--- src/rtl/regfile_pkg.sv ---
// -----------------------------------------------------------------------------
// regfile_pkg
// Shared constants for the 32 x 32-bit register file and its fill path.
// The Regfiles block and regfile_loader both size themselves from these values.
//   REG_NUM : number of registers (load addresses wrap modulo this)
//   ADDR_W  : register address width
//   DATA_W  : register width (four input bytes)
//   BYTE_W  : width of one streamed input byte
//   ld_state_t : loader FSM encoding (IDLE=0, COLLECT=1, WRITE=2, DONE=3)
// -----------------------------------------------------------------------------
package regfile_pkg;

    localparam int REG_NUM = 32;
    localparam int ADDR_W  = 5;
    localparam int DATA_W  = 32;
    localparam int BYTE_W  = 8;

    typedef enum logic [1:0] {
        IDLE    = 2'd0,
        COLLECT = 2'd1,
        WRITE   = 2'd2,
        DONE    = 2'd3
    } ld_state_t;

endpackage

--- src/rtl/byte_packer.sv ---
// -----------------------------------------------------------------------------
// byte_packer
// Packs four streamed bytes into one word, first byte in the most significant
// position. A 2-bit counter tracks how many bytes of the current word are held.
// Ports:
//   clk, rst   : clock, asynchronous active-low reset
//   clr        : discard any partial word (counter and word back to zero)
//   shift      : accept in_byte this cycle
//   in_byte    : byte to append
//   full       : the byte being accepted this cycle completes the word
//   word       : packed word (valid for the cycle after full)
// -----------------------------------------------------------------------------
module byte_packer
    import regfile_pkg::*;
#(
    parameter int DATA_W = regfile_pkg::DATA_W,
    parameter int BYTE_W = regfile_pkg::BYTE_W
) (
    input  logic              clk,
    input  logic              rst,
    input  logic              clr,
    input  logic              shift,
    input  logic [BYTE_W-1:0] in_byte,
    output logic              full,
    output logic [DATA_W-1:0] word
);

    logic [1:0] byte_cnt;

    // The counter wraps from 3 back to 0 on the completing byte, so the next
    // word starts cleanly without an explicit clear.
    always_ff @(posedge clk or negedge rst) begin
        if (!rst) begin
            byte_cnt <= 2'd0;
            word     <= '0;
        end else if (clr) begin
            byte_cnt <= 2'd0;
            word     <= '0;
        end else if (shift) begin
            byte_cnt <= byte_cnt + 2'd1;
            word     <= {word[DATA_W-BYTE_W-1:0], in_byte};
        end
    end

    assign full = shift && (byte_cnt == 2'd3);

endmodule

--- src/rtl/regfile_loader.sv ---
// -----------------------------------------------------------------------------
// regfile_loader
// Fill stage for the register file: takes a valid/ready byte stream, packs
// every four bytes MSB-first into a word and writes the words to consecutive
// register addresses starting at base_addr (wrapping modulo REG_NUM).
// Ports:
//   clk, rst            : clock, asynchronous active-low reset
//   start               : begin a load (honoured only when idle)
//   abort               : cancel the load in progress on the next edge
//   base_addr, count    : first address and number of words, latched on start
//   in_valid, in_data   : byte stream input
//   in_ready            : byte accepted this cycle when in_valid is high
//   we, waddr, wdata    : register file write port
//   busy                : load in progress
//   done                : one-cycle pulse at normal completion
// Every output is a register or a decode of the state register.
// -----------------------------------------------------------------------------
module regfile_loader
    import regfile_pkg::*;
#(
    parameter int REG_NUM = regfile_pkg::REG_NUM,
    parameter int ADDR_W  = regfile_pkg::ADDR_W,
    parameter int DATA_W  = regfile_pkg::DATA_W,
    parameter int BYTE_W  = regfile_pkg::BYTE_W
) (
    input  logic              clk,
    input  logic              rst,
    input  logic              start,
    input  logic              abort,
    input  logic [ADDR_W-1:0] base_addr,
    input  logic [ADDR_W:0]   count,
    input  logic              in_valid,
    input  logic [BYTE_W-1:0] in_data,
    output logic              in_ready,
    output logic              we,
    output logic [ADDR_W-1:0] waddr,
    output logic [DATA_W-1:0] wdata,
    output logic              busy,
    output logic              done
);

    ld_state_t         state, state_nxt;
    logic [ADDR_W-1:0] ptr;
    logic [ADDR_W:0]   remain;
    logic              load;
    logic              clr;
    logic              shift;
    logic              full;
    logic [DATA_W-1:0] word;

    byte_packer #(
        .DATA_W (DATA_W),
        .BYTE_W (BYTE_W)
    ) u_packer (
        .clk     (clk),
        .rst     (rst),
        .clr     (clr),
        .shift   (shift),
        .in_byte (in_data),
        .full    (full),
        .word    (word)
    );

    // An abort in COLLECT must not let a byte slip into the packer.
    assign shift = (state == COLLECT) && in_valid && !abort;

    always_ff @(posedge clk or negedge rst) begin
        if (!rst) begin
            state <= IDLE;
        end else begin
            state <= state_nxt;
        end
    end

    always_comb begin
        state_nxt = state;
        load      = 1'b0;
        clr       = 1'b0;
        case (state)
            IDLE: begin
                if (start && !abort) begin
                    load      = 1'b1;
                    clr       = 1'b1;
                    state_nxt = (count == '0) ? DONE : COLLECT;
                end
            end
            COLLECT: begin
                if (abort) begin
                    clr       = 1'b1;
                    state_nxt = IDLE;
                end else if (full) begin
                    state_nxt = WRITE;
                end
            end
            WRITE: begin
                // The write itself is decoded from state, so it completes
                // even when abort arrives in this cycle.
                if (abort) begin
                    state_nxt = IDLE;
                end else if (remain == (ADDR_W+1)'(1)) begin
                    state_nxt = DONE;
                end else begin
                    state_nxt = COLLECT;
                end
            end
            DONE: begin
                state_nxt = IDLE;
            end
            default: begin
                state_nxt = IDLE;
            end
        endcase
    end

    // Address pointer and remaining-word counter.
    always_ff @(posedge clk or negedge rst) begin
        if (!rst) begin
            ptr    <= '0;
            remain <= '0;
        end else if (load) begin
            ptr    <= base_addr;
            remain <= count;
        end else if (state == WRITE) begin
            ptr    <= (ptr == ADDR_W'(REG_NUM - 1)) ? '0 : ptr + ADDR_W'(1);
            remain <= remain - (ADDR_W+1)'(1);
        end
    end

    assign in_ready = (state == COLLECT);
    assign we       = (state == WRITE);
    assign busy     = (state != IDLE);
    assign done     = (state == DONE);
    assign waddr    = ptr;
    assign wdata    = word;

endmodule

--- config.mk ---
export PLATFORM = asap7
export DESIGN_NAME = regfile_loader
export DESIGN_NICKNAME = d
export VERILOG_FILES = /design/src/rtl/regfile_pkg.sv /design/src/rtl/byte_packer.sv /design/src/rtl/regfile_loader.sv
export SDC_FILE = /design/constraint.sdc
export NUM_CORES = 1
export LEC_CHECK = 0
export ABC_CLOCK_PERIOD_IN_PS = 250
export BUFFER_PORTS_ARGS = -buffer_cell BUFx2_ASAP7_75t_R
export CORE_ASPECT_RATIO = 1.1
export CORE_UTILIZATION = 45
export CORNER = TC
export CTS_CLUSTER_SIZE = 30
export DETAILED_ROUTE_END_ITERATION = 6
export GPL_TIMING_DRIVEN = 0
export PLACE_DENSITY = 0.75
export SETUP_SLACK_MARGIN = 2.0
export SLEW_MARGIN = 20
export SYNTH_ARGS = -nofsm -noshare
export SYNTH_HDL_FRONTEND = slang
export SYNTH_SLANG_ARGS = --single-unit
--- constraint.sdc ---
# times in ps, capacitances in fF
create_clock -name clk -period 250 [get_ports clk]
set_input_delay 25 -clock clk [delete_from_list [all_inputs] [get_ports clk]]
set_output_delay 25 -clock clk [all_outputs]
set_load 0.5 [all_outputs]
--- asap7_excerpts/config.mk ---
# Excerpt of asap7/config.mk
# A value set with ?= is a default, which the design's own settings replace.
export DONT_USE_CELLS          = *x1p*_ASAP7* *xp*_ASAP7*
export DONT_USE_CELLS          += SDF* ICG*
export IO_PLACER_H             ?= M4
export IO_PLACER_V             ?= M5
export PLACE_DENSITY ?= 0.60
export MIN_ROUTING_LAYER       ?= M2
export MIN_CLK_ROUTING_LAYER   ?= M4
export MAX_ROUTING_LAYER       ?= M7
--- asap7_excerpts/tech.lef ---
# Excerpt of asap7/lef/asap7_tech_1x_201209.lef
LAYER M1
  TYPE ROUTING ;
  DIRECTION VERTICAL ;
  PITCH 0.036 ;
  WIDTH 0.018 ;
END M1
LAYER M2
  TYPE ROUTING ;
  DIRECTION HORIZONTAL ;
  WIDTH 0.018 ;
  PITCH 0.045 0.036 ;
END M2
LAYER M3
  TYPE ROUTING ;
  DIRECTION VERTICAL ;
  PITCH 0.036 ;
  WIDTH 0.018 ;
END M3
LAYER M4
  TYPE ROUTING ;
  DIRECTION HORIZONTAL ;
  PITCH 0.048 ;
  WIDTH 0.024 ;
END M4
LAYER M5
  TYPE ROUTING ;
  DIRECTION VERTICAL ;
  PITCH 0.048 ;
  WIDTH 0.024 ;
END M5
LAYER M6
  TYPE ROUTING ;
  DIRECTION HORIZONTAL ;
  PITCH 0.064 ;
  WIDTH 0.032 ;
END M6
LAYER M7
  TYPE ROUTING ;
  DIRECTION VERTICAL ;
  PITCH 0.064 ;
  WIDTH 0.032 ;
  TYPE ROUTING ;
  DIRECTION VERTICAL ;
END M7
# Excerpt of asap7/lef/asap7sc7p5t_28_R_1x_220121a.lef
SITE asap7sc7p5t
  CLASS CORE ;
  SIZE 0.054 BY 0.270 ;
END asap7sc7p5t
--- asap7_excerpts/setRC.tcl ---
# Excerpt of asap7/setRC.tcl
# Resistance in kohm and capacitance in fF, per um of wire. Final timing uses extracted values instead.
set_layer_rc -layer M2 -resistance 4.62311E-02 -capacitance 1.84542E-01
set_layer_rc -layer M3 -resistance 3.63251E-02 -capacitance 1.53955E-01
set_layer_rc -layer M4 -resistance 2.03083E-02 -capacitance 1.89434E-01
set_layer_rc -layer M5 -resistance 1.93005E-02 -capacitance 1.71593E-01
set_layer_rc -layer M6 -resistance 1.18619E-02 -capacitance 1.76146E-01
set_layer_rc -layer M7 -resistance 1.25311E-02 -capacitance 1.47030E-01
set_wire_rc -signal -resistance 3.23151E-02 -capacitance 1.73323E-01
set_wire_rc -clock -resistance 5.13971E-02 -capacitance 1.44549E-01
--- asap7_excerpts/cells.lib ---
/* Excerpt of the cell library that the flow read, with its values unchanged. Cells: for some kinds
   of gate, the type with the most total area after synthesis (run 1). It also covers part of the
   worst setup path after synthesis (run 1). Some of that path's arcs have their delay table, with
   only the index points near the path's slews and loads. Of an arc's conditions, only those that
   set its delay on the path are kept. The other tables are samples, cut to their first index
   points. Units and nominal conditions, the same in each file, are given once. Everything else is
   left out. */
/* asap7/lib/NLDM/asap7sc7p5t_AO_RVT_TT_nldm_211120.lib.gz */
library (asap7sc7p5t_AO_RVT_TT_nldm_211120) {
  delay_model : table_lookup;
  capacitive_load_unit (1,ff);
  leakage_power_unit : "1pW";
  time_unit : "1ps";
  voltage_unit : "1V";
  nom_temperature : 25;
  nom_voltage : 0.7;
  operating_conditions (PVT_0P7V_25C) {
    process : 1;
    temperature : 25;
    voltage : 0.7;
  }
  lu_table_template (delay_template_7x7_x1) {
    variable_1 : input_net_transition;
    variable_2 : total_output_net_capacitance;
  }
  power_lut_template (power_template_7x7_x1) {
    variable_1 : input_transition_time;
    variable_2 : total_output_net_capacitance;
  }
  cell (AO32x1_ASAP7_75t_R) {
    area : 0.11664;
    leakage_power () {
      value : 118.948;
    }
    pin (Y) {
      direction : output;
      function : "(A1 * A2 * A3) + (B1 * B2)";
      timing () {
        related_pin : "A3";
        timing_sense : positive_unate;
        timing_type : combinational;
        when : "(A1 * A2 * B1 * !B2)";
        cell_rise (delay_template_7x7_x1) {
          index_1 ("10, 20, 40");
          index_2 ("0.72, 1.44, 2.88");
          values ( \
            "24.0355, 27.7982, 34.2898", \
            "25.7983, 29.5538, 36.0521", \
            "28.7988, 32.5942, 39.1622" \
          );
        }
      }
      internal_power () {
        related_pin : "B2";
        when : "(!A1 * !A2 * !A3 * B1)";
        rise_power (power_template_7x7_x1) {
          index_1 ("5, 10");
          index_2 ("0.72, 1.44");
          values ( \
            "0.102733, 0.106459", \
            "0.100209, 0.103892" \
          );
        }
      }
    }
    pin (A1) {
      direction : input;
      capacitance : 0.502399;
    }
    pin (A2) {
      direction : input;
      capacitance : 0.416872;
    }
    pin (A3) {
      direction : input;
      capacitance : 0.465327;
    }
    pin (B1) {
      direction : input;
      capacitance : 0.443051;
    }
    pin (B2) {
      direction : input;
      capacitance : 0.401133;
    }
  }
}
/* asap7/lib/NLDM/asap7sc7p5t_INVBUF_RVT_TT_nldm_220122.lib.gz */
library (asap7sc7p5t_INVBUF_RVT_TT_nldm_211120) {
  lu_table_template (delay_template_7x7_x1) {
    variable_1 : input_net_transition;
    variable_2 : total_output_net_capacitance;
  }
  cell (BUFx2_ASAP7_75t_R) {
    area : 0.0729;
    pin (Y) {
      direction : output;
      function : "A";
      timing () {
        related_pin : "A";
        timing_sense : positive_unate;
        timing_type : combinational;
        cell_rise (delay_template_7x7_x1) {
          index_1 ("40, 80");
          index_2 ("1.44, 2.88, 5.76");
          values ( \
            "27.6291, 31.04, 37.1229", \
            "34.9755, 38.488, 44.615" \
          );
        }
      }
    }
    pin (A) {
      direction : input;
      capacitance : 0.534279;
    }
  }
  cell (INVx1_ASAP7_75t_R) {
    area : 0.04374;
    leakage_power () {
      value : 51.1588;
    }
    pin (Y) {
      direction : output;
      function : "!A";
      timing () {
        related_pin : "A";
        timing_sense : negative_unate;
        timing_type : combinational;
        cell_rise (delay_template_7x7_x1) {
          index_1 ("20, 40, 80, 160");
          index_2 ("2.88, 5.76");
          values ( \
            "21.1646, 32.4575", \
            "28.2361, 39.9619", \
            "38.7407, 54.3196", \
            "53.061, 74.7708" \
          );
        }
      }
    }
    pin (A) {
      direction : input;
      capacitance : 0.619928;
    }
  }
}
/* asap7/lib/NLDM/asap7sc7p5t_OA_RVT_TT_nldm_211120.lib.gz */
library (asap7sc7p5t_OA_RVT_TT_nldm_211120) {
  cell (OA211x2_ASAP7_75t_R) {
    area : 0.11664;
    leakage_power () {
      value : 158.446;
    }
    pin (Y) {
      direction : output;
      function : "(A1 * B * C) + (A2 * B * C)";
    }
    pin (A1) {
      direction : input;
      capacitance : 0.488092;
    }
    pin (A2) {
      direction : input;
      capacitance : 0.516908;
    }
    pin (B) {
      direction : input;
      capacitance : 0.393812;
    }
    pin (C) {
      direction : input;
      capacitance : 0.404454;
    }
  }
}
/* asap7/lib/NLDM/asap7sc7p5t_SEQ_RVT_TT_nldm_220123.lib */
library (asap7sc7p5t_SEQ_RVT_TT_nldm_220123) {
  lu_table_template (delay_template_7x7) {
    variable_1 : input_net_transition;
    variable_2 : total_output_net_capacitance;
  }
  power_lut_template (passive_power_template_7x1) {
    variable_1 : input_transition_time;
  }
  cell (DFFASRHQNx1_ASAP7_75t_R) {
    area : 0.37908;
    leakage_power () {
      value : 288.555;
    }
    pin (QN) {
      direction : output;
      function : "IQN";
      timing () {
        related_pin : "CLK";
        timing_sense : non_unate;
        timing_type : rising_edge;
        cell_fall (delay_template_7x7) {
          index_1 ("5, 10");
          index_2 ("2.88, 5.76");
          values ( \
            "67.2161, 80.6453", \
            "68.9454, 82.3745" \
          );
        }
      }
    }
    pin (CLK) {
      direction : input;
      capacitance : 0.462899;
      internal_power () {
        when : "(!D * !RESETN * !SETN * !QN)";
        rise_power (passive_power_template_7x1) {
          index_1 ("5, 10, 20");
          values ( \
            "0.267014, 0.264108, 0.259228" \
          );
        }
      }
    }
    pin (D) {
      direction : input;
      capacitance : 0.561679;
    }
    pin (RESETN) {
      direction : input;
      capacitance : 0.73979;
    }
    pin (SETN) {
      direction : input;
      capacitance : 1.07945;
    }
    ff (IQN,IQNN) {
      clear : "!SETN";
      clocked_on : "CLK";
      next_state : "!D";
      preset : "!RESETN";
    }
  }
}
/* asap7/lib/NLDM/asap7sc7p5t_SIMPLE_RVT_TT_nldm_211120.lib.gz */
library (asap7sc7p5t_SIMPLE_RVT_TT_nldm_211120) {
  lu_table_template (delay_template_7x7_x1) {
    variable_1 : input_net_transition;
    variable_2 : total_output_net_capacitance;
  }
  cell (AND3x1_ASAP7_75t_R) {
    area : 0.08748;
    leakage_power () {
      value : 100.76;
    }
    pin (Y) {
      direction : output;
      function : "(A * B * C)";
      timing () {
        related_pin : "A";
        timing_sense : positive_unate;
        timing_type : combinational;
        cell_rise (delay_template_7x7_x1) {
          index_1 ("40, 80");
          index_2 ("2.88, 5.76, 11.52");
          values ( \
            "41.3084, 53.1461, 75.9972", \
            "47.9587, 60.032, 83.1851" \
          );
        }
      }
    }
    pin (A) {
      direction : input;
      capacitance : 0.589755;
    }
    pin (B) {
      direction : input;
      capacitance : 0.553015;
    }
    pin (C) {
      direction : input;
      capacitance : 0.55229;
    }
  }
}
The excerpt's cells in the synthesized netlist (run 1) --
Cells by type:
- DFFASRHQNx1 | count 47, area 17.817 um^2
- AO32x1 | count 37, area 4.316 um^2
- INVx1 | count 48, area 2.100 um^2
- AND3x1 | count 7, area 0.612 um^2
- OA211x2 | count 4, area 0.467 um^2
- BUFx2 | count 6, area 0.437 um^2
- other types (27) | count 64, area 6.882 um^2
- all cells | count 213, area 32.630 um^2

Slew, load and delay along the worst setup path after synthesis (run 1) --
OpenSTA, ideal clock, no wires.
Start of the path: kind register to register, launch clock arrival 0.0 ps
Arc by arc:
- DFFASRHQNx1 | timing arc CLK->QN, transitions rise->fall, slew at the input 0.0 ps, fanout 5, output load 5.54 fF, cell delay 77.9 ps
- INVx1 | timing arc A->Y, transitions fall->rise, slew at the input 55.0 ps, fanout 6, output load 3.33 fF, cell delay 34.3 ps
- AND3x1 | timing arc A->Y, transitions rise->rise, slew at the input 41.5 ps, fanout 7, output load 3.99 fF, cell delay 46.1 ps
- BUFx2 | timing arc A->Y, transitions rise->rise, slew at the input 40.7 ps, fanout 10, output load 4.74 fF, cell delay 35.1 ps
- AO32x1 | timing arc A3->Y, transitions rise->rise, slew at the input 25.2 ps, fanout 1, output load 0.56 fF, cell delay 25.8 ps
End of the path: arrival time 219.1 ps, required time 228.5 ps, setup slack 9.4 ps

==> flow_summary.ini, run 1 <==
[timing]
fin_ws_ps = -2.50
fin_crit_sh_pct = 101
rsz0062_at_grt = yes
setup_viol = 1
finalHoldViolCount = 2
period_needed_ps = 252
worst_slew_margin_rel_pct = 33.0
fin_skew_ps = 6.40
tightest_slew_ps = 214
hold_slack_ps = -4.24
drv_slew = 0
fmax_mhz = 3960

[layout]
num-nets-final = 399
synthToLayoutAreaGrowth_pct = 40.0
drive_gt1_share_pct = 40.2
seqCellArea_um2 = 17.8
fillCellCount = 377
multi_input_area_um2 = 11.2
fin_area_um2 = 45.7
diodes = 0

[placement]
place_congestion = 0.545
postPlaceCellArea_um2 = 41.2
dp_hpwl_um = 521
dp_slack_ps = -15.6
port_buffers = 64

[worst_setup_path]
r2r_start = state[0]
cpPeakStageDelay_ps = 75
worst_r2r_path_depth = 6
cp_common_cell = BUFx3
path_cells = BUFx3, BUFx6f, AND4x2, BUFx3, AO21x1, OA222x2
timing.rr.end = waddr[1]
critPathLaunchType = flop
worstPathArrival_ps = 295
path_class = reg -> reg
worst_ep_required_time_ps = 293
reg2reg_slack_ps = -2
worst-path-max-fanout = 4
crit_slowest_cell = DFFASRHQNx1
cp-end-kind = flop

[power]
sw_frac_of_total_pct = 37.9
finalPower_uw = 549
p_sw_uw = 208
power_density_nw_per_um2 = 12000
ir_drop_mv = 3.23
p_clk_share_pct = 21.0
internal_power_uw = 341
comb_power_share_pct = 37.4
seqPwrFrac_pct = 41.6
p_leak_uw = 0.0333

[synth]
yosys_warnings = 1
syn-mean-instance-area_um2 = 0.153
ys_seq_area_share_pct = 54.6
synth_seq_cells = 47
syn_area_um2 = 32.6
synthCells = 213
synth_cell_types = 33

[clock_tree]
cts_tree = built
htree_levels = 2
clk_latency_ps = 58
cts_root_buf = BUFx2
numCtsBuffers = 5
clock_path_buffers = 2
clk_pin_slew_ps = 45
clock_sinks = 47

[drt]
via_per_inst = 6.41
firstDrtPassIters = 3
vias = 2822
drtIter0Drc = 80
top_layer = M5
drc = 0
m4_length_um = 85
wl_per_cell_um = 1.69
wl_um = 743
ant_nets = 0
wl_m3_um = 379
wl_m2_um = 246

[outcome]
violations = hold timing, setup timing
status = finished, violations left

[floorplanning]
coreArea_um2 = 69.5
ioPinCount = 65
dieArea_um2 = 111
die_h_um = 10.9
rows = 32
dieWidth_um = 10.1
start_util_pct = 46.9

[global_route]
grt_max_degree = 48
grt_overflow = 0
grt_pass1_vias = 2635
grt_usage_pct = 8.07
grt_pass1_wl_mm = 1.16

[hold_path]
min_path_type = in -> async

[run]
cap_violations = 0
routing by layer:
metal,vias up,global-route usage [%]
M4,42,2.74
M3,203,16.5
M2,1532,17.2
M1,1045,-
M5,0,3.08
M7,-,0
M6,0,0
critical path: cells and delay by family, from the launching register on:
| family | cells | cell delay, ps |
|---|---|---|
| AOI/OAI and AO/OA | 2 | 52 |
| buffers and inverters | 3 | 69 |
| DFF | 1 | 75 |
| and+or+nand+nor | 1 | 41 |
cell usage after synthesis:
master / n / area, um2
OR5x1: 1 / 0.117
AND4x1: 5 / 0.510
BUFx2: 6 / 0.437
AND2x2: 3 / 0.262
BUFx6f: 1 / 0.146
NAND2x1: 2 / 0.175
AOI21x1: 1 / 0.117
AOI211x1: 2 / 0.350
OA222x2: 1 / 0.175
AO222x2: 1 / 0.175
XNOR2x2: 1 / 0.160
OAI21x1: 4 / 0.467
AO221x1: 2 / 0.292
OA211x2: 4 / 0.467
BUFx3: 5 / 0.437
OR3x1: 4 / 0.350
TIEHIx1: 1 / 0.0437
AND5x1: 1 / 0.117
INVx1: 48 / 2.10
AND3x1: 7 / 0.612
OR4x1: 4 / 0.408
DFFASRHQNx1: 47 / 17.8
AO32x1: 37 / 4.32
BUFx12f: 1 / 0.262
INVx3: 1 / 0.0729
OAI22x1: 1 / 0.146
OR2x2: 2 / 0.175
NAND2x2: 2 / 0.292
INVx5: 1 / 0.102
NOR2x1: 2 / 0.175
AO21x1: 12 / 1.05
OR3x2: 1 / 0.102
OA21x2: 2 / 0.204
state kept, by name, summed over array words and instances (netlist names):
signal / flops
u_packer.word: 32
remain: 6
waddr: 5
state: 2
u_packer.byte_cnt: 2
placed cells by master (no fill, tap or decap), types with 6 or more instances in the layout:
master and instances:
BUFx3 14, DFFASRHQNx1 47, BUFx2 106, TIEHIx1 47, AO32x1 37, BUFx6f 6, AO21x1 12, INVx1 48
AND3x1 6
power by group through the flow:
stage	Clock [uW]	Sequential, uW	Combinational (uW)
after floorplan	0	231	130
after global placement	0	236	176
after CTS	116	228	197
final	115	229	205
after global routing	121	231	215
after detailed placement	0	236	178
repair_timing:
action	CTS	global route
hold buffers	31	1
cloned	0	3
endpoints found under the setup margin	34	21
resized for setup	7	7
setup buffers	8	3
hold endpoints to repair	20	1
pin swaps	1	3
cell type report:
cell class	count	area share, %
Timing Repair Buffer	109	18.2
Clock inverter	2	0.415
Clock buffer	6	1.18
Inverter	50	4.98
Tie cell	47	4.50
Sequential cell	47	39.0
Tap cell	64	4.09
Buffer	13	3.00
Multi-Input combinational cell	102	24.6
per-stage QoR:
| step | util (%) | hold WS, ps | instances | setup TNS [ps] |
|---|---|---|---|---|
| after global routing | 65.7 | -3.30 | 440 | -35.7 |
| final | 65.7 | -4.24 | 440 | -2.50 |
| after CTS | 64.8 | 1.84 | 434 | 0 |
| after global placement | 59.2 | 48.1 | 387 | -410 |
| after detailed placement | 59.2 | 48.3 | 387 | -402 |
| after floorplan | - | 3.84 | 259 | 0 |
cell families after synthesis:
kind of cell              Yosys count  share of synthesized area (%)
AOI/OAI and AO/OA                  67                           23.8
buffers and inverters              63                           10.9
DFF                                47                           54.6
other                               1                          0.134
xor gates and xnor gates            1                          0.492
and+or+nand+nor                    34                           10.1
worst max path at each step:
| stage | start | endpoint | slack [ps] |
|---|---|---|---|
| after floorplan | state[0] | u_packer.word[21] | 9 |
| after global placement | state[0] | u_packer.word[27] | -16 |
| after detailed placement | state[0] | u_packer.word[27] | -16 |
| after CTS | state[0] | we | 1 |
| after global routing | state[0] | waddr[1] | -6 |
| final | state[0] | waddr[1] | -2 |
(Power assumes the default switching activity.)
==> inputs of run 2 (changes only) <==
ABC_AREA = 1   (was unset)
PLACE_DENSITY = 0.74   (was 0.75)
==> run 2 against run 1 <==
Against the previous run:
- the flow finishes with violations (hold timing)
- flip-flop and latch count is the same
- critical path depth up 1
- maximum frequency up 4.1%
==> flow_summary.ini, run 2 <==
[outcome]
status = finished, violations left
violations = hold timing

[drt]
ant_nets = 0
firstDrtPassIters = 3
drtIter0Drc = 32
drc = 0
via_per_inst = 5.54
wl_per_cell_um = 1.40
vias = 2742
wl_um = 695

[clock_tree]
cts_root_buf = BUFx2
clk_latency_ps = 59
cts_tree = built
numCtsBuffers = 5
clk_pin_slew_ps = 49
clock_path_buffers = 2
clock_sinks = 47
htree_levels = 2

[global_route]
grt_usage_pct = 7.18
use_m2_pct = 14.8
use_m4_pct = 2.07
grt_pass1_wl_mm = 1.18
grt_overflow = 0
grt_max_degree = 48
top_usage_layer = M3
m3_usage_pct = 15.4
grt_pass1_vias = 2798

[power]
comb_power_share_pct = 53.3
seqPwrFrac_pct = 33.4
power_density_nw_per_um2 = 18100
internal_power_uw = 515
ir_drop_mv = 4.56
sw_frac_of_total_pct = 44.9
p_leak_uw = 0.0375
p_sw_uw = 419
p_clk_share_pct = 13.4

[synth]
synth-async-reset-ratio_pct = 100
ys.flop_type = DFFASRHQNx1
yosys_warnings = 1
yosysTopAreaCell = DFFASRHQNx1
synth_area_leaders = DFFASRHQNx1 (46%), OAI21x1 (12%), NAND2x1 (12%)
syn-mean-instance-area_um2 = 0.145
synth_seq_cells = 47
yosys-top-cells-count = NAND2x1 (51), INVx1 (48), DFFASRHQNx1 (47)
syn_area_um2 = 38.6
ys_seq_area_share_pct = 46.2
synth_top_cell_area_share_pct = 46.2
synth_cell_types = 25
synth_most_common_cell = NAND2x1
synthCells = 267

[placement]
place_congestion = 0.532
dp_hpwl_um = 530
port_buffers = 64
dpl.cell_count = 447

[layout]
synthToLayoutAreaGrowth_pct = 33.5
postLayoutCoreUtil_pct = 61.9
diodes = 0
drive_gt1_share_pct = 32.9
mostFrequentLayoutCells = BUFx2 (103), NAND2x1 (51), INVx1 (48)
final_common_cell = BUFx2
largest_reg_flops = 32
fin_cells = 495
num-nets-final = 448
regMostFlops = u_packer.word

[floorplanning]
die_h_um = 11.7
coreArea_um2 = 83.2
rows = 35
dieWidth_um = 10.8
dieArea_um2 = 127
start_util_pct = 46.4
ioPinCount = 65

[worst_setup_path]
worst_ep_required_time_ps = 289
path_class = reg -> reg
critPathLaunchType = flop
worst_r2r_path_depth = 7
cp-end-kind = flop
worst-path-max-fanout = 10
worstPathArrival_ps = 282

[hold_path]
min_path_type = in -> async

[timing]
worst_slew_margin_rel_pct = 34.9
finalHoldViolCount = 2
rsz0062_at_grt = yes
period_needed_ps = 242
tightest_slew_ps = 208
fin_skew_ps = 6.30
setup_viol = 0
hold_slack_ps = -0.664
fmax_mhz = 4120
drv_slew = 0
fin_crit_sh_pct = 97.0

[run]
cap_violations = 0
-- run 2: layout make-up --
cell class | instances | area, um2
fill | 494 | 31.7
sequential | 47 | 17.8
multi-input combinational | 156 | 16.9
timing repair buffer | 104 | 7.68
inverter | 52 | 2.33
tie | 47 | 2.06
tap | 70 | 2.04
buffer | 11 | 1.85
clock buffer | 6 | 0.569
clock inverter | 2 | 0.233
-- run 2: timing repair --
item / CTS / global route
hold endpoints to repair: 19 / 0
endpoints found under the setup margin: 32 / 30
hold buffers: 33 / 0
gates resized for setup: 10 / 1
gates cloned: 0 / 0
setup buffers: 6 / 1
pin swaps: 2 / 2
-- run 2: kinds of logic after synthesis --
group | after synthesis | synth area share [%]
simple gates | 97 | 25.3
flops | 47 | 46.2
compound gates | 57 | 17.3
buf+inv | 63 | 10.2
other cells | 1 | 0.113
xor+xnor | 2 | 0.831
-- run 2: stage by stage --
step | power, uW | cell area, um2 | hold slack, ps | worst slack, ps | setup TNS [ps]
after floorplan | 681 | 40.6 | 3.84 | 1.49 | 0
after global placement | 778 | 47.3 | 50.3 | -16.0 | -338
after detailed placement | 783 | 47.3 | 50.7 | -17.6 | -380
after CTS | 937 | 51.4 | 0.772 | 7.28 | 0
after global routing | 974 | 51.5 | 0.764 | 0.567 | 0
final | 934 | 51.5 | -0.664 | 7.51 | 0
-- run 2: worst max-delay path, stage by stage (launching register included) --
cell	delay (ps)
DFFASRHQNx1	69
BUFx6f	27
INVx2	14
AND4x1	32
BUFx4f	28
BUFx6f	27
NAND2x1	13
OAI21x1	9
-- run 2: path summary, 6_finish.rpt --
check                           slack (ps)                 to         startpoint
worst max-delay path                     8  u_packer.word[11]           state[0]
worst min-delay path                  -0.7   u_packer.word[3]                rst
worst max register to register           8  u_packer.word[11]           state[0]
worst min register to register          54  u_packer.word[27]  u_packer.word[27]
max in group asynchronous              205           waddr[4]                rst
min in group clk                         1          remain[5]           count[5]
-- run 2: power by group through the flow --
stage	Combinational [uW]	Clock (uW)	Sequential, uW
after CTS	499	126	312
after global routing	525	132	317
after global placement	460	0	317
after floorplan	369	0	312
after detailed placement	464	0	319
final	498	125	312
-- run 2: per-layer routing --
layer	share of wire, %	wire, um	vias to the layer above
M2	34	238	1465
M3	51	355	143
M7	0	0	-
M5	6.0	42	0
M1	-	-	1084
M6	0	0	0
M4	8.3	58	50
==> inputs of run 3 (changes only) <==
CORE_ASPECT_RATIO = 0.9   (was 1.1)
==> run 3 against run 2 <==
Against the previous run:
- the flow still finishes with violations (hold timing)
- hold slack worse by 8.3 ps
- sequential share of layout area increased by 0.20 points
- total power fell by 1.9%
- utilization decreased by 0.94 points
==> flow_summary.ini, run 3 (synthesis gave the netlist of run 2 again) <==
[layout]
drive_gt1_share_pct = 32.5
regMostFlops = u_packer.word
num-nets-final = 447
mostFrequentLayoutCells = BUFx2 (104), NAND2x1 (51), INVx1 (48)
synthToLayoutAreaGrowth_pct = 32.7
diodes = 0
final_common_cell = BUFx2
largest_reg_flops = 32
fin_area_um2 = 51.2
postLayoutCoreUtil_pct = 61.0

[worst_setup_path]
path_class = reg -> reg
path_cells = BUFx6f, INVx2, NOR2x2, NAND3x1, NAND2x2, BUFx12f, OAI21x1
critPathBufInv = 3
cpPeakStageDelay_ps = 68
timing.rr.end = u_packer.word[11]
crit_slowest_cell = DFFASRHQNx1
reg2reg_slack_ps = 8
worstPathArrival_ps = 281
worst_r2r_path_depth = 7
critPathLaunchType = flop
worst_ep_required_time_ps = 289
r2r_start = state[1]
worst-path-max-fanout = 10
cp-end-kind = flop
critical_path.top_delay_family = buffers and inverters

[drt]
vias = 2692
wl_m3_um = 347
wl_um = 700
wl_m2_um = 268
wl_per_cell_um = 1.43
firstDrtPassIters = 2
m4_length_um = 41
via_per_inst = 5.52
drc = 0
drtIter0Drc = 61
ant_nets = 0

[outcome]
status = finished, violations left
violations = hold timing

[placement]
dp_hpwl_um = 524
dp_slack_ps = -17.0
place_congestion = 0.557
postPlaceCellArea_um2 = 47.1
port_buffers = 64

[timing]
fin_crit_sh_pct = 96.7
fmax_mhz = 4140
period_needed_ps = 242
fin_skew_ps = 7.16
setup_viol = 0
drv_slew = 0
rsz0062_at_grt = yes
finalHoldViolCount = 9
hold_slack_ps = -9.00
fin_ws_ps = 8.34
worst_slew_margin_rel_pct = 30.3
tns_ps = 0
tightest_slew_ps = 223

[global_route]
grt_pass1_vias = 2698
grt_max_degree = 48
grt_usage_pct = 7.14
grt_pass1_wl_mm = 1.17
grt_overflow = 0

[floorplanning]
coreArea_um2 = 84.0
ioPinCount = 65
rows = 32
start_util_pct = 46.0
die_h_um = 10.8
dieArea_um2 = 127
dieWidth_um = 11.8

[power]
p_sw_uw = 413
ir_drop_mv = 5.07
comb_power_share_pct = 54.4
sw_frac_of_total_pct = 45.1
power_density_nw_per_um2 = 17900
internal_power_uw = 503
seqPwrFrac_pct = 33.9
p_clk_share_pct = 11.7
p_leak_uw = 0.0378

[clock_tree]
clk_pin_slew_ps = 46
clk_latency_ps = 58
clock_path_buffers = 2
numCtsBuffers = 5
cts_root_buf = BUFx2
cts_tree = built
clock_sinks = 47
htree_levels = 2

[run]
cap_violations = 0

[hold_path]
min_path_type = in -> async
[run 3: routing by layer]
layer	vias up	GRT usage [%]	share of wire, %
M7	-	0	0
M6	0	0	0
M5	0	2.94	6.0
M4	51	1.94	5.9
M3	108	15.0	50
M2	1450	15.0	38
M1	1083	-	-
[run 3: power groups by stage]
| stage | sequential (uW) | combinational, uW | clock, uW |
|---|---|---|---|
| 2_1_floorplan | 312 | 369 | 0 |
| 3_3_place_gp | 318 | 459 | 0 |
| 3_5_place_dp | 319 | 464 | 0 |
| 4_1_cts | 312 | 495 | 109 |
| 5_1_grt | 316 | 525 | 114 |
| 6_report | 311 | 498 | 107 |
[run 3: area by class of cell]
class | instances | area [um2]
tie | 47 | 2.06
inverter | 52 | 2.33
sequential | 47 | 17.8
tap | 64 | 1.87
buffer | 11 | 2.11
clock buffer | 6 | 0.437
fill | 470 | 32.8
multi-input combinational | 156 | 16.8
clock inverter | 2 | 0.204
timing repair buffer | 103 | 7.60
[run 3: worst max path at each step]
stage / startpoint / end / slack (ps) / cells after the start
CTS: state[1] / u_packer.word[11] / 6 / 7
global placement: state[0] / u_packer.word[11] / -14 / 7
global route: state[0] / u_packer.word[8] / 0.3 / 7
finish: state[1] / u_packer.word[11] / 8 / 7
floorplan: state[0] / u_packer.word[11] / 1 / 7
detailed placement: state[0] / u_packer.word[11] / -17 / 7
[run 3: worst reg2reg max path, delay by kind of cell (launching register included)]
kind	cells	stage delay (ps)
AOI/OAI and AO/OA	1	14
buffers and inverters	3	74
DFF	1	68
and+or+nand+nor	3	69
[run 3: metrics by stage]
step,instances,total power (uW)
after global placement,441,777
after detailed placement,441,782
after global routing,488,955
after CTS,488,916
after floorplan,313,681
final,488,916
[run 3: what timing repair did]
action                                  CTS  global route
endpoints found under the hold margin    19             0
resized for setup                         9             4
endpoints found under the setup margin   32            30
hold buffers                             33             0
setup buffers                             6             0
pin swaps                                 3             1
